File: src/rtl/con_seq_pkg.sv
// rtl/con_seq_pkg.sv - shared types and encodings for the con_seq control sequencer.
// Optional IRQ state is compiled in with CON_SEQ_IRQ_EN.
package con_seq_pkg;

    typedef enum logic [2:0] {
        S_IDLE,
        S_FETCH,
        S_EXEC,
        S_MEM,
        S_INW,
        S_HALT
`ifdef CON_SEQ_IRQ_EN
        ,
        S_IRQ
`endif
    } state_e;

    // Opcode values; the opcode field must be at least 4 bits wide to hold them.
    localparam int OP_MOVA  = 0;
    localparam int OP_MOVB  = 1;
    localparam int OP_MOVC  = 2;
    localparam int OP_ADD   = 3;
    localparam int OP_SUB   = 4;
    localparam int OP_AND   = 5;
    localparam int OP_NOT   = 6;
    localparam int OP_RSR   = 7;
    localparam int OP_RSL   = 8;
    localparam int OP_JMP   = 9;
    localparam int OP_JZ    = 10;
    localparam int OP_JC    = 11;
    localparam int OP_IN    = 12;
    localparam int OP_OUT   = 13;
    localparam int OP_NOP   = 14;
    localparam int OP_HALT  = 15;
    localparam int NUM_OPS  = 16;

    localparam logic [1:0] MADD_PC = 2'b00;
    localparam logic [1:0] MADD_RA = 2'b01;
    localparam logic [1:0] MADD_WA = 2'b10;

endpackage

File: src/rtl/con_seq_dec.sv
// rtl/con_seq_dec.sv - combinational opcode to one-hot decode.
// Opcodes with no defined meaning decode to the NOP line.
module con_seq_dec
    import con_seq_pkg::*;
#(
    parameter int OPW = 4
) (
    input  logic [OPW-1:0]     i_op,
    output logic [NUM_OPS-1:0] o_oh
);

    logic [NUM_OPS-1:0] w_match;

    always_comb begin
        w_match = '0;
        for (int i = 0; i < NUM_OPS; i++) begin
            if (i_op == OPW'(i)) begin
                w_match[i] = 1'b1;
            end
        end
    end

    assign o_oh = (w_match == '0) ? (NUM_OPS'(1) << OP_NOP) : w_match;

endmodule

File: src/rtl/con_seq.sv
// rtl/con_seq.sv - instruction control sequencer FSM driving datapath and memory strobes.
// Define CON_SEQ_IRQ_EN to add the irq input and the IRQ vectoring state.
module con_seq
    import con_seq_pkg::*;
#(
    parameter  int RN  = 4,
    parameter  int OPW = 4,
    localparam int RAW = $clog2(RN),
    localparam int IRW = OPW + 2 * RAW
) (
    input  logic           clk,
    input  logic           rst_n,
    input  logic [IRW-1:0] ir,
    input  logic           z,
    input  logic           c,
    input  logic           mem_ack,
    input  logic           in_vld,
`ifdef CON_SEQ_IRQ_EN
    input  logic           irq,
    output logic           irq_ack,
    output logic           pc_vec_ld,
`endif
    output logic           mem_req,
    output logic           mem_rd,
    output logic           mem_wr,
    output logic [1:0]     madd,
    output logic           ir_ld,
    output logic           pc_inc,
    output logic           pc_ld,
    output logic           reg_we,
    output logic [RAW-1:0] reg_wa,
    output logic [RAW-1:0] reg_ra,
    output logic [OPW-1:0] alu_s,
    output logic           alu_m,
    output logic           cf_en,
    output logic           zf_en,
    output logic           shi_fbus,
    output logic           shi_frbus,
    output logic           shi_flbus,
    output logic           in_en,
    output logic           out_en,
    output logic           halted
);

    state_e             r_state;
    state_e             w_next;
    state_e             w_fetch_tgt;
    logic [OPW-1:0]     w_op;
    logic [NUM_OPS-1:0] w_oh;

    assign w_op = ir[IRW-1 -: OPW];

    con_seq_dec #(.OPW(OPW)) u_dec (
        .i_op (w_op),
        .o_oh (w_oh)
    );

    // Register addresses are all-zero while reset is held, like every other output.
    assign reg_wa = rst_n ? ir[2*RAW-1:RAW] : '0;
    assign reg_ra = rst_n ? ir[RAW-1:0]     : '0;

`ifdef CON_SEQ_IRQ_EN
    assign w_fetch_tgt = irq ? S_IRQ : S_FETCH;
`else
    assign w_fetch_tgt = S_FETCH;
`endif

    always_ff @(posedge clk or negedge rst_n) begin
        if (!rst_n) begin
            r_state <= S_IDLE;
        end else begin
            r_state <= w_next;
        end
    end

    always_comb begin
        w_next    = r_state;
        mem_req   = 1'b0;
        mem_rd    = 1'b0;
        mem_wr    = 1'b0;
        madd      = MADD_PC;
        ir_ld     = 1'b0;
        pc_inc    = 1'b0;
        pc_ld     = 1'b0;
        reg_we    = 1'b0;
        alu_s     = '0;
        alu_m     = 1'b0;
        cf_en     = 1'b0;
        zf_en     = 1'b0;
        shi_fbus  = 1'b0;
        shi_frbus = 1'b0;
        shi_flbus = 1'b0;
        in_en     = 1'b0;
        out_en    = 1'b0;
        halted    = 1'b0;
`ifdef CON_SEQ_IRQ_EN
        irq_ack   = 1'b0;
        pc_vec_ld = 1'b0;
`endif
        case (r_state)
            S_IDLE: w_next = w_fetch_tgt;
            S_FETCH: begin
                mem_req = 1'b1;
                mem_rd  = 1'b1;
                madd    = MADD_PC;
                if (mem_ack) begin
                    ir_ld  = 1'b1;
                    pc_inc = 1'b1;
                    w_next = S_EXEC;
                end
            end
            S_EXEC: begin
                w_next = w_fetch_tgt;
                case (1'b1)
                    w_oh[OP_ADD], w_oh[OP_SUB]: begin
                        reg_we   = 1'b1;
                        alu_m    = 1'b1;
                        shi_fbus = 1'b1;
                        alu_s    = w_op;
                        cf_en    = 1'b1;
                        zf_en    = 1'b1;
                    end
                    w_oh[OP_AND], w_oh[OP_NOT]: begin
                        reg_we   = 1'b1;
                        alu_m    = 1'b1;
                        shi_fbus = 1'b1;
                        alu_s    = w_op;
                    end
                    w_oh[OP_MOVA]: begin
                        reg_we   = 1'b1;
                        shi_fbus = 1'b1;
                    end
                    w_oh[OP_RSR]: begin
                        reg_we    = 1'b1;
                        cf_en     = 1'b1;
                        shi_frbus = 1'b1;
                    end
                    w_oh[OP_RSL]: begin
                        reg_we    = 1'b1;
                        cf_en     = 1'b1;
                        shi_flbus = 1'b1;
                    end
                    w_oh[OP_OUT]: begin
                        out_en   = 1'b1;
                        shi_fbus = 1'b1;
                    end
                    w_oh[OP_MOVB], w_oh[OP_MOVC], w_oh[OP_JMP]: w_next = S_MEM;
                    // A conditional jump that is not taken must still skip its address word.
                    w_oh[OP_JZ]: begin
                        if (z) w_next = S_MEM;
                        else   pc_inc = 1'b1;
                    end
                    w_oh[OP_JC]: begin
                        if (c) w_next = S_MEM;
                        else   pc_inc = 1'b1;
                    end
                    w_oh[OP_IN]:   w_next = S_INW;
                    w_oh[OP_HALT]: w_next = S_HALT;
                    w_oh[OP_NOP]:  w_next = w_fetch_tgt;
                    default:       w_next = w_fetch_tgt;
                endcase
            end
            S_MEM: begin
                mem_req = 1'b1;
                if (w_oh[OP_MOVB]) begin
                    mem_rd = 1'b1;
                    madd   = MADD_RA;
                    reg_we = mem_ack;
                end else if (w_oh[OP_MOVC]) begin
                    mem_wr   = 1'b1;
                    madd     = MADD_WA;
                    shi_fbus = 1'b1;
                end else begin
                    mem_rd = 1'b1;
                    madd   = MADD_PC;
                    pc_ld  = mem_ack;
                end
                if (mem_ack) w_next = w_fetch_tgt;
            end
            S_INW: begin
                in_en = 1'b1;
                if (in_vld) begin
                    reg_we = 1'b1;
                    w_next = w_fetch_tgt;
                end
            end
            S_HALT: halted = 1'b1;
`ifdef CON_SEQ_IRQ_EN
            S_IRQ: begin
                irq_ack   = 1'b1;
                pc_vec_ld = 1'b1;
                w_next    = S_FETCH;
            end
`endif
            default: w_next = S_IDLE;
        endcase
    end

endmodule

File: config.mk
export PLATFORM = ihp-sg13g2
export DESIGN_NAME = con_seq
export DESIGN_NICKNAME = d
export VERILOG_FILES = /design/src/rtl/con_seq_pkg.sv /design/src/rtl/con_seq_dec.sv /design/src/rtl/con_seq.sv
export SDC_FILE = /design/constraint.sdc
export NUM_CORES = 1
export LEC_CHECK = 0
export BUFFER_PORTS_ARGS = -buffer_cell sg13g2_buf_2
export CAP_MARGIN = 5
export CORE_AREA = 25 25 88 91
export CTS_BUF_LIST = sg13g2_buf_4 sg13g2_buf_8
export CTS_CLUSTER_SIZE = 6
export DETAILED_ROUTE_END_ITERATION = 16
export DIE_AREA = 0 0 113 116
export MAX_ROUTING_LAYER = Metal4
export SKIP_CTS_REPAIR_TIMING = 1
export SLEW_MARGIN = 0
export SYNTH_ARGS = -nofsm -noshare
export SYNTH_HDL_FRONTEND = slang
export SYNTH_SLANG_ARGS = --single-unit
File: constraint.sdc
create_clock -name clk -period 1.51 [get_ports clk]
set_clock_uncertainty 0.15 [all_clocks]
set_input_delay 0.3775 -clock clk [delete_from_list [all_inputs] [get_ports clk]]
set_output_delay 0.3775 -clock clk [all_outputs]
set_load 0.03 [all_outputs]
Word-level counts from Yosys, hierarchy flattened
Cells that the tools add are included.
{"block": "word_totals", "inputBits": 14, "regBits": 3}
{"block": "op_classes", "eq_ne": 23, "bitwise": 1, "n_mux": 106, "n_reduce_logical": 8}
{"operator": "two-way mux 1 bit", "n": 76}
{"operator": "two-way mux 3 bit", "n": 14}
{"operator": "equality test 4 bit (second input constant)", "n": 8}
{"operator": "one-hot mux 3 bit (6 select lines)", "n": 1}
{"operator": "equality test 4 x 3 -> 1 bit (second input constant)", "n": 4}
{"operator": "zero test 16 bit", "n": 1}
{"operator": "two-way mux 16 bit", "n": 1}
{"operator": "two-way mux 2 bit", "n": 7}
{"operator": "two-way mux 4 bit", "n": 3}
{"operator": "equality test 4 x 2 -> 1 bit (second input constant)", "n": 2}
{"operator": "equality test 3 x 2 -> 1 bit (second input constant)", "n": 2}
{"operator": "equality test 3 bit (second input constant)", "n": 2}
{"operator": "inequality test 2 bit (second input constant)", "n": 3}
{"operator": "one-hot mux 1 bit (2 select lines)", "n": 3}
{"operator": "OR reduction 2 bit", "n": 3}
{"operator": "equality test 4 x 1 -> 1 bit (second input constant)", "n": 1}
{"operator": "zero test 4 bit", "n": 1}
{"operator": "AND reduction 4 bit", "n": 1}
{"operator": "equality test 3 x 1 -> 1 bit (second input constant)", "n": 1}
{"operator": "zero test 3 bit", "n": 1}
{"operator": "one-hot mux 1 bit (3 select lines)", "n": 1}
{"operator": "OR reduction 3 bit", "n": 1}
{"operator": "NOT 1 bit", "n": 1}

Longest topological paths before layout
Gate-level depths: netlist (run 1).
{"block": "depth", "word_depth": 16, "mapped_depth": 5, "mapped_depth_nobuf": 4}

Modules after synthesis
From an unflattened synthesis (run 1), not the netlist that was laid out.
{"block": "hier_totals", "cells_unflattened": 94, "area_unflattened_um2": 1030.5}
{"module": "con_seq", "area_per_inst_um2": 791.0, "n_inst": 1, "cells_each": 72, "seq_area_each_um2": 147.0}
{"module": "con_seq_dec", "area_per_inst_um2": 239.5, "n_inst": 1, "cells_each": 22, "seq_area_each_um2": 0.0}

Least setup slack after synthesis (run 1)
Ideal clock, no wire load.
{"block": "synth_path", "kind": "input-to-output", "from": "in ir[7]", "to": "out madd[1]", "n_path_buf": 1, "slack_ns": -0.002, "arrival_ns": 0.985, "cell_stages": 5, "path_cell_list": "nor2_2 nand3_1 or2_1 inv_1 buf_1"}
{"block": "synth_between", "elab_chain_len": 7}
{"element": "start: declaration", "line_no": "con_seq.sv:13", "text": "input logic [IRW-1:0] ir,"}
{"element": "equality test 4 x 1 -> 1 bit, or another cell as far along", "line_no": "con_seq_dec.sv:17", "text": "if (i_op == OPW'(i)) begin"}
{"element": "two-way mux 1 bit", "line_no": "con_seq_dec.sv:17"}
{"element": "zero test 16 bit", "line_no": "con_seq_dec.sv:23", "text": "assign o_oh = (w_match == '0) ? (NUM_OPS'(1) << OP_NOP) : w_match;"}
{"element": "two-way mux 16 bit (*)", "line_no": "con_seq_dec.sv:23"}
{"element": "two-way mux 2 bit", "line_no": "con_seq.sv:169", "text": "end else if (w_oh[OP_MOVC]) begin"}
{"element": "two-way mux 2 bit (*)", "line_no": "con_seq.sv:165", "text": "if (w_oh[OP_MOVB]) begin"}
{"element": "two-way mux 2 bit (*)", "line_no": "con_seq.sv:100", "text": "case (r_state)"}
{"element": "end: declaration", "line_no": "con_seq.sv:26", "text": "output logic [1:0] madd,"}
Mark *: on every way between the ends. The rest lies on a longest branch, timed or not.

Worst setup path after layout (run 1)
{"block": "layout_path", "from": "in ir[4]", "to": "out shi_fbus"}
{"block": "layout_between", "elab_chain_len": 11}
{"element": "equality test 4 x 1 -> 1 bit, or another cell as far along", "line_no": "con_seq_dec.sv:17"}
{"element": "two-way mux 1 bit", "line_no": "con_seq_dec.sv:17"}
{"element": "zero test 16 bit", "line_no": "con_seq_dec.sv:23"}
{"element": "two-way mux 16 bit (*)", "line_no": "con_seq_dec.sv:23"}
{"element": "two-way mux 1 bit (6 in a row)", "line_no": "con_seq.sv:114", "text": "case (1'b1)"}
{"element": "one-hot mux 1 bit (2 select lines) (*)", "line_no": "con_seq.sv:100"}
{"element": "end: declaration", "line_no": "con_seq.sv:37", "text": "output logic shi_fbus,"}
Marks and branches as above.

==> results of run 1 <==
[cells in the final DEF, fill, tap and decap left out, types with 4 or more instances in the layout]
| cell | Yosys | routed |
|---|---|---|
| buf_1 | 2 | 28 |
| a21oi_1 | 8 | 6 |
| nand2_1 | 8 | 6 |
| buf_2 | 0 | 34 |
| inv_2 | 2 | 4 |
| nor2_2 | 2 | 5 |
| inv_1 | 5 | 4 |
| nor2b_1 | 4 | 4 |
| nand2b_1 | 7 | 6 |
| buf_4 | 2 | 5 |
| or2_1 | 5 | 5 |
| and2_1 | 7 | 7 |
| buf_8 | 2 | 5 |
| o21ai_1 | 7 | 7 |
[critical path, cell delays in order]
cell and delay [ns]:
buf_16 0.06, buf_16 0.07, nor2_2 0.07, nand2b_1 0.08, a22oi_1 0.08, o21ai_1 0.11
buf_2 0.14
[cells by family after synthesis]
group,Yosys count,share of synthesized area (%)
buffers and inverters,13,12.59
and+or+nand+nor,57,51.04
xor gates and xnor gates,2,2.759
DFF,3,13.97
AOI/OAI and AO/OA,20,18.96
other,1,0.6897
[per-layer routing]
layer	track usage, %	vias to the layer above
Metal1	-	463
Metal2	9.880	352
Metal3	5.123	6
Metal4	0	0
Metal5	-	-
[worst max-delay path by stage]
stage	start	endpoint	slack, ns	cells after the start
2_1_floorplan	ir[7]	madd[1]	0.02	5
3_3_place_gp	ir[4]	pc_inc	-0.04	7
3_5_place_dp	ir[4]	cf_en	-0.05	7
4_1_cts	ir[4]	shi_fbus	-0.06	7
5_1_grt	ir[6]	reg_we	-0.08	7
6_report	ir[4]	shi_fbus	-0.01	7
[layout make-up]
class | instances | area share [%]
Clock buffer | 3 | 2.341
Clock inverter | 1 | 0.2927
Inverter | 7 | 2.439
Multi-Input combinational cell | 79 | 43.80
Sequential cell | 3 | 8.000
Tie cell | 1 | 0.3902
Timing Repair Buffer | 72 | 42.73
[per-stage QoR]
stage	std cells	total power, uW	setup WS, ns
5_1_grt	166	782.5	-0.07855
6_report	166	731.8	-0.009786
3_5_place_dp	158	559.9	-0.05353
3_3_place_gp	158	554.7	-0.03835
4_1_cts	162	664.7	-0.05948
2_1_floorplan	96	422.4	0.02329
[power breakdown]
group          internal, uW  switching [uW]
combinational           209             253
clock                  74.1            29.9
sequential              146            19.0
==> flow_metrics.env, run 1 <==
export IMPL_outcome="finished with violations"
export IMPL_violations="setup timing"
export IMPL_critPathMaxFanout=7
export IMPL_via_per_inst=4.946
export IMPL_pin_count=40
export IMPL_grt_pass1_vias=864
export IMPL_multi_input_area_um2=814.7
export IMPL_slew_viol_final=0
export IMPL_drv_fanout=0
export IMPL_powerDensity_mw_per_mm2=393.5
export IMPL_postSynthCellCount=96
export IMPL_final_setup_viol_count=2
export IMPL_drt_wirelength_per_cell_um=21.11
export IMPL_r2r_cells=5
export IMPL_finalHoldViolations=0
export IMPL_critPathLaunchType="input pin"
export IMPL_rows=17
export IMPL_synth_top_area_share_pct=13.97
export IMPL_wl_metal3_um=1400
export IMPL_globalplace_congestion=0.6366
export IMPL_drt_initial_drc_count=42
export IMPL_fin_crit_ns=1.520
export IMPL_regToRegEndpoint="r_state[1]"
export IMPL_tap_cells=0
export IMPL_grt_max_degree=9
export IMPL_die_area_mm2=0.01311
export IMPL_clock_path_buffers=2
export IMPL_syn_area_per_cell_um2=10.96
export IMPL_ant_nets=0
export IMPL_fin_area_mm2=0.001860
export IMPL_largest_registers="r_state x3"
export IMPL_ys_seq_elements=3
export IMPL_dpl_cell_area_mm2=0.001544
export IMPL_syn_cell_area_mm2=0.001052
export IMPL_r2r_start="r_state[0]"
export IMPL_yosys_warnings=1
export IMPL_setup_ws_ns=-0.009786
export IMPL_dpl_hpwl_um=3017
export IMPL_fmax_mhz=658.0
export IMPL_regMostFlops="r_state"
export IMPL_grt_pass1_wl_um=5400
export IMPL_synthFlopType="dfrbpq_1"
export IMPL_grt_use_total_pct=5.011
export IMPL_cts_made_buffers=3
export IMPL_grt_ovfl_total=0
export IMPL_synth_area_leaders="dfrbpq_1 14%, a21oi_1 6.9%, and2_1 6.0%"
export IMPL_drt_first_pass_iters=4
export IMPL_worstPathArrival_ns=0.99
export IMPL_holdWs_ns=0.1620
export IMPL_min_path_type="register to register"
export IMPL_layout_worst_path_cycle_share_pct=100.6
export IMPL_relSlewSlack_pct=94.69
export IMPL_synthesis_nets=110
export IMPL_min_from="r_state[1]"
export IMPL_cts_tree="built"
export IMPL_hold_depth=1
export IMPL_drt_drc_violations_left=0
export IMPL_initial_core_util_pct=26.24
export IMPL_port_buffers=38
export IMPL_dr_wl_metal4_um=21
export IMPL_antenna_found_initial=0
export IMPL_cts_clk_slew_worst_paths_ns=0.03
export IMPL_rsz0062_at_grt="yes"
export IMPL_reg2reg_slack_ns=0.44
export IMPL_die_w_um=113
export IMPL_root_buffer="buf_4"
export IMPL_critPathCaptureType="output pin"
export IMPL_worstPathRequired_ns=0.98
export IMPL_final_util_pct=46.38
export IMPL_crit_type="input pin to output pin"
export IMPL_clock_sinks=3
export IMPL_wl_metal2_um=2084
export IMPL_chipHeight_um=116
export IMPL_core_mm2=0.004010
export IMPL_drive_gt1_share_pct=40.96
export IMPL_setup_tns_ns=-0.01152
export IMPL_clock_latency_ns=0.15
export IMPL_netlist_cell_type_count=31
export IMPL_cellLeakagePower_uw=0.1456
export IMPL_area_growth_pct=76.72
export IMPL_ys_seq_area_share_pct=13.97
export IMPL_totalWireLength_um=3505
export IMPL_largest_reg_flops=3
export IMPL_seq_area_um2=148.8
export IMPL_maxUsedRoutingLayer="Metal4"
export IMPL_yosysTopAreaCell="dfrbpq_1"
export IMPL_h_tree_depth=1
export IMPL_num_nets_final=181
export IMPL_antenna_cells=0
export IMPL_ir_drop_uv=1805
export IMPL_holdPathEnd="r_state[0]"
export IMPL_vias=821
export IMPL_worst_slew_pin_slew_ns=0.1331
export IMPL_maxCapViolations=0
export IMPL_synth_commonest_cells="8 x a21oi_1, 8 x nand2_1, 7 x and2_1, 7 x nand2b_1, 7 x o21ai_1"
export IMPL_fillCellCount=272
No activity file was read; power rests on OpenSTA's default activity.
==> run 2, diff against run 1 <==
--- a/config.mk
+++ b/config.mk
@@ -6,7 +6,7 @@
 export NUM_CORES = 1
 export LEC_CHECK = 0
 export BUFFER_PORTS_ARGS = -buffer_cell sg13g2_buf_2
-export CAP_MARGIN = 5
+export CAP_MARGIN = 10
 export CORE_AREA = 25 25 88 91
 export CTS_BUF_LIST = sg13g2_buf_4 sg13g2_buf_8
 export CTS_CLUSTER_SIZE = 6
==> constraint.sdc (replaced) <==
create_clock -name clk -period 1.6 [get_ports clk]
set_clock_uncertainty 0.15 [all_clocks]
set_input_delay 0.4 -clock clk [delete_from_list [all_inputs] [get_ports clk]]
set_output_delay 0.4 -clock clk [all_outputs]
set_load 0.03 [all_outputs]
==> flow_metrics.env, run 2 (synthesis gave the netlist of run 1 again) <==
export IMPL_fin_crit_ns=1.562
export IMPL_port_buffers=38
export IMPL_cellLeakagePower_uw=0.1575
export IMPL_wl_metal3_um=1429
export IMPL_r2r_start="r_state[0]"
export IMPL_drt_initial_drc_count=98
export IMPL_critPathLaunchType="input pin"
export IMPL_h_tree_depth=1
export IMPL_die_area_mm2=0.01311
export IMPL_clock_sinks=3
export IMPL_critPathLaunch="ir[4]"
export IMPL_antenna_cells=0
export IMPL_layout_commonest_cell="buf_2"
export IMPL_rows=17
export IMPL_pin_count=40
export IMPL_path_delay_family="buffers and inverters"
export IMPL_slowest_stage="buf_2"
export IMPL_p_switching_uw=270.9
export IMPL_dr_wl_metal4_um=71
export IMPL_critical_path_most_common_cell="a21oi_1"
export IMPL_chipHeight_um=116
export IMPL_ir_drop_uv=1882
export IMPL_holdWs_ns=0.1978
export IMPL_relSlewSlack_pct=94.10
export IMPL_worstPathArrival_ns=1.01
export IMPL_p_clk_share_pct=14.9
export IMPL_swShare_pct=42.09
export IMPL_grt_max_degree=9
export IMPL_totalWireLength_um=3567
export IMPL_maxCapViolations=0
export IMPL_regMostFlops="r_state"
export IMPL_root_buffer="buf_4"
export IMPL_dpl_hpwl_um=2972
export IMPL_clock_path_buffers=2
export IMPL_drt_wirelength_per_cell_um=23.31
export IMPL_drv_fanout=0
export IMPL_num_nets_final=168
export IMPL_fmax_mhz=640.4
export IMPL_min_from="r_state[1]"
export IMPL_drt_first_pass_iters=4
export IMPL_reg2reg_slack_ns=0.61
export IMPL_cts_tree="built"
export IMPL_p_int_uw=372.6
export IMPL_die_w_um=113
export IMPL_slowest_delay_ns=0.13
export IMPL_grt_use_total_pct=4.924
export IMPL_min_path_type="register to register"
export IMPL_initial_core_util_pct=26.24
export IMPL_outcome="completed"
export IMPL_cts_clk_slew_worst_paths_ns=0.03
export IMPL_final_util_pct=41.09
export IMPL_tap_cells=0
export IMPL_cts_made_buffers=3
export IMPL_clock_latency_ns=0.15
export IMPL_wl_metal2_um=2066
export IMPL_finalHoldViolations=0
export IMPL_p_seq_share_pct=25.7
export IMPL_path_cells="buf_8 -> buf_16 -> and2_1 -> a21oi_1 -> nand4_1 -> a21oi_1 -> buf_2"
export IMPL_antenna_found_initial=0
export IMPL_area_growth_pct=56.55
export IMPL_largest_reg_flops=3
export IMPL_worst_slew_pin_slew_ns=0.1479
export IMPL_globalplace_congestion=0.6504
export IMPL_drt_drc_violations_left=0
export IMPL_grt_ovfl_total=0
export IMPL_via_per_inst=5.386
export IMPL_final_setup_viol_count=0
export IMPL_layout_worst_path_cycle_share_pct=97.60
export IMPL_core_mm2=0.004010
export IMPL_vias=824
export IMPL_crit_type="input pin to output pin"
export IMPL_grt_pass1_wl_um=5248
export IMPL_combPwrFrac_pct=59.4
export IMPL_ant_nets=0
export IMPL_mostFrequentLayoutCells="36 x buf_2, 16 x buf_1, 8 x a21oi_1"
export IMPL_worstPathRequired_ns=1.05
export IMPL_path_buf_inv=3
export IMPL_powerDensity_mw_per_mm2=390.7
export IMPL_grt_pass1_vias=840
export IMPL_slew_viol_final=0
export IMPL_critPathMaxFanout=7
export IMPL_critPathCaptureType="output pin"
export IMPL_drive_gt1_share_pct=38.56
export IMPL_largest_registers="r_state x3"
-- run 2: cell types whose count changed in the layout (fill, tap and decap cells not counted), sizes merged --
cell  previous run  this run
buf             75        62
-- run 2: final timing paths --
kind	endpoint	depth (start not counted)
worst min register to register	r_state[0]	1
worst min-delay path	r_state[0]	1
worst max-delay path	pc_inc	7
min in group asynchronous	r_state[1]	1
max in group asynchronous	r_state[0]	1
worst max register to register	r_state[1]	4
-- run 2: power groups by stage --
stage	combinational, uW	sequential, uW	clock (uW)
3_5_place_dp	356	161	0
4_1_cts	359	162	96.3
5_1_grt	416	169	103
3_3_place_gp	353	161	0
6_report	383	165	95.8
2_1_floorplan	242	156	0
-- run 2: final cells by class --
type / instances / area (um2)
fill: 268 / 2362
multi-input combinational: 79 / 789.3
timing repair buffer: 59 / 611.5
sequential: 3 / 148.8
clock buffer: 3 / 43.55
inverter: 7 / 41.73
tie: 1 / 7.258
clock inverter: 1 / 5.443
-- run 2: worst reg2reg max path, delay by kind of cell, from the launching register on --
family	cells	stage delay (ns)
AOI/OAI and AO/OA	2	0.22
buffers and inverters	1	0.12
and+or+nand+nor	1	0.13
DFF	1	0.23
-- run 2: metrics by stage --
stage | instances | setup TNS [ns] | instance area, um2 | worst slack (ns) | total power (uW)
final | 153 | 0 | 1647 | 0.03847 | 643.6
after global routing | 153 | -0.05574 | 1647 | -0.01777 | 688.3
after CTS | 150 | -0.02372 | 1502 | -0.01414 | 616.5
after detailed placement | 146 | -0.005918 | 1453 | -0.005918 | 517.0
after global placement | 146 | 0 | 1453 | 0.01220 | 514.2
after floorplan | 96 | 0 | 1052 | 0.04266 | 398.4
-- run 2: metal layers --
metal / part of all wire, % / vias to the layer above / global-route usage [%]
Metal1: - / 438 / -
Metal2: 58 / 366 / 9.529
Metal3: 40 / 20 / 5.179
Metal4: 2.0 / 0 / 0
Metal5: 0 / - / -
==> run 3, diff against run 2 <==
--- a/config.mk
+++ b/config.mk
@@ -13,6 +13,7 @@
 export DETAILED_ROUTE_END_ITERATION = 16
 export DIE_AREA = 0 0 113 116
 export MAX_ROUTING_LAYER = Metal4
+export PLACE_DENSITY = 0.53
 export SKIP_CTS_REPAIR_TIMING = 1
 export SLEW_MARGIN = 0
 export SYNTH_ARGS = -nofsm -noshare
==> flow_metrics.env, run 3 (synthesis gave the netlist of run 1 again) <==
export IMPL_h_tree_depth=1
export IMPL_critPathCaptureType="output pin"
export IMPL_grt_max_degree=9
export IMPL_cts_clk_slew_worst_paths_ns=0.03
export IMPL_grt_use_total_pct=4.827
export IMPL_dpl_hpwl_um=2923
export IMPL_worst_slew_pin_slew_ns=0.1500
export IMPL_rows=17
export IMPL_fin_area_mm2=0.001626
export IMPL_critPathLaunchType="input pin"
export IMPL_drv_fanout=0
export IMPL_reg2reg_slack_ns=0.62
export IMPL_finalHoldViolations=0
export IMPL_layout_commonest_cell="buf_2"
export IMPL_initial_core_util_pct=26.24
export IMPL_powerDensity_mw_per_mm2=389.0
export IMPL_multi_input_area_um2=780.2
export IMPL_drive_gt1_share_pct=37.25
export IMPL_drt_wirelength_per_cell_um=22.16
export IMPL_pin_count=40
export IMPL_largest_registers="r_state x3"
export IMPL_vias=798
export IMPL_regToRegEndpoint="r_state[0]"
export IMPL_maxCapViolations=0
export IMPL_regMostFlops="r_state"
export IMPL_holdWs_ns=0.1788
export IMPL_ir_drop_uv=5631
export IMPL_antenna_cells=0
export IMPL_num_nets_final=168
export IMPL_fillCellCount=294
export IMPL_dpl_cell_area_mm2=0.001471
export IMPL_rsz0062_at_grt="yes"
export IMPL_drt_drc_violations_left=0
export IMPL_final_setup_viol_count=0
export IMPL_root_buffer="buf_4"
export IMPL_seq_area_um2=148.8
export IMPL_mostFrequentLayoutCells="33 x buf_2, 17 x buf_1"
export IMPL_clock_path_buffers=2
export IMPL_clock_latency_ns=0.15
export IMPL_r2r_start="r_state[0]"
export IMPL_area_growth_pct=54.48
export IMPL_final_util_pct=40.54
export IMPL_relSlewSlack_pct=94.02
export IMPL_clock_sinks=3
export IMPL_ant_nets=0
export IMPL_globalplace_congestion=0.6229
export IMPL_cts_made_buffers=3
export IMPL_worstPathRequired_ns=1.05
export IMPL_cellLeakagePower_uw=0.1533
export IMPL_holdPathEnd="r_state[0]"
export IMPL_fin_crit_ns=1.576
export IMPL_min_from="r_state[1]"
export IMPL_die_w_um=113
export IMPL_grt_pass1_wl_um=5176
export IMPL_antenna_found_initial=0
export IMPL_layout_worst_path_cycle_share_pct=98.53
export IMPL_crit_type="input pin to output pin"
export IMPL_min_path_type="register to register"
export IMPL_hold_depth=1
export IMPL_grt_ovfl_total=0
export IMPL_cts_tree="built"
export IMPL_chipHeight_um=116
export IMPL_setup_tns_ns=0
export IMPL_worstPathArrival_ns=1.03
export IMPL_via_per_inst=5.216
export IMPL_fmax_mhz=634.3
export IMPL_r2r_cells=4
export IMPL_outcome="completed"
export IMPL_core_mm2=0.004010
export IMPL_port_buffers=38
export IMPL_largest_reg_flops=3
export IMPL_grt_pass1_vias=846
export IMPL_totalWireLength_um=3390
export IMPL_drt_first_pass_iters=4
export IMPL_slew_viol_final=0
export IMPL_die_area_mm2=0.01311
export IMPL_drt_initial_drc_count=38
export IMPL_critPathMaxFanout=8
export IMPL_tap_cells=0
## run 3: changes by cell type in the layout (fill, tap and decap cells not counted)
cell / before / now
a21oi_1: 8 / 7
a21oi_2: 0 / 1
buf_1: 16 / 17
buf_16: 1 / 0
buf_2: 36 / 33
buf_4: 5 / 7
buf_8: 4 / 5
nor3_1: 3 / 5
nor3_2: 3 / 1
## run 3: worst max-delay path by stage
stage,startpoint,end,slack [ns],cells past startpoint
after global routing,ir[7],shi_fbus,-0.05,6
after global placement,ir[4],cf_en,0.008,7
after CTS,ir[4],shi_fbus,-0.05,7
after floorplan,ir[7],madd[1],0.04,5
final,ir[4],cf_en,0.02,7
after detailed placement,ir[4],shi_fbus,-0.04,7
## run 3: through the flow
| stage | worst slack (ns) | std cells | total power (uW) |
|---|---|---|---|
| after floorplan | 0.04266 | 96 | 398.4 |
| after global placement | 0.007711 | 148 | 517.8 |
| after detailed placement | -0.04130 | 148 | 516.9 |
| after CTS | -0.04528 | 152 | 615.9 |
| after global routing | -0.04973 | 153 | 679.5 |
| final | 0.02350 | 153 | 632.3 |
## run 3: layout make-up
class,instances,area share (%)
Timing Repair Buffer,59,36.83
Sequential cell,3,9.152
Tie cell,1,0.4464
Clock inverter,1,0.3348
Multi-Input combinational cell,79,47.99
Inverter,7,2.567
Clock buffer,3,2.679
## run 3: power by group
group | internal [uW] | switching, uW
Clock | 69.8 | 25.3
Sequential | 138 | 19.9
Combinational | 162 | 217
## run 3: metal layers
metal,global-route usage (%),vias up,routed length (um)
Metal5,-,-,0
Metal4,0,0,37
Metal3,5.291,6,1398
Metal2,9.072,354,1954
Metal1,-,438,-
## run 3: worst max-delay path, stage by stage
cell     delay [ns]
buf_8          0.07
buf_2          0.08
nor2_2         0.07
nand2_1        0.08
a21o_1         0.12
a21oi_1        0.08
buf_2          0.13
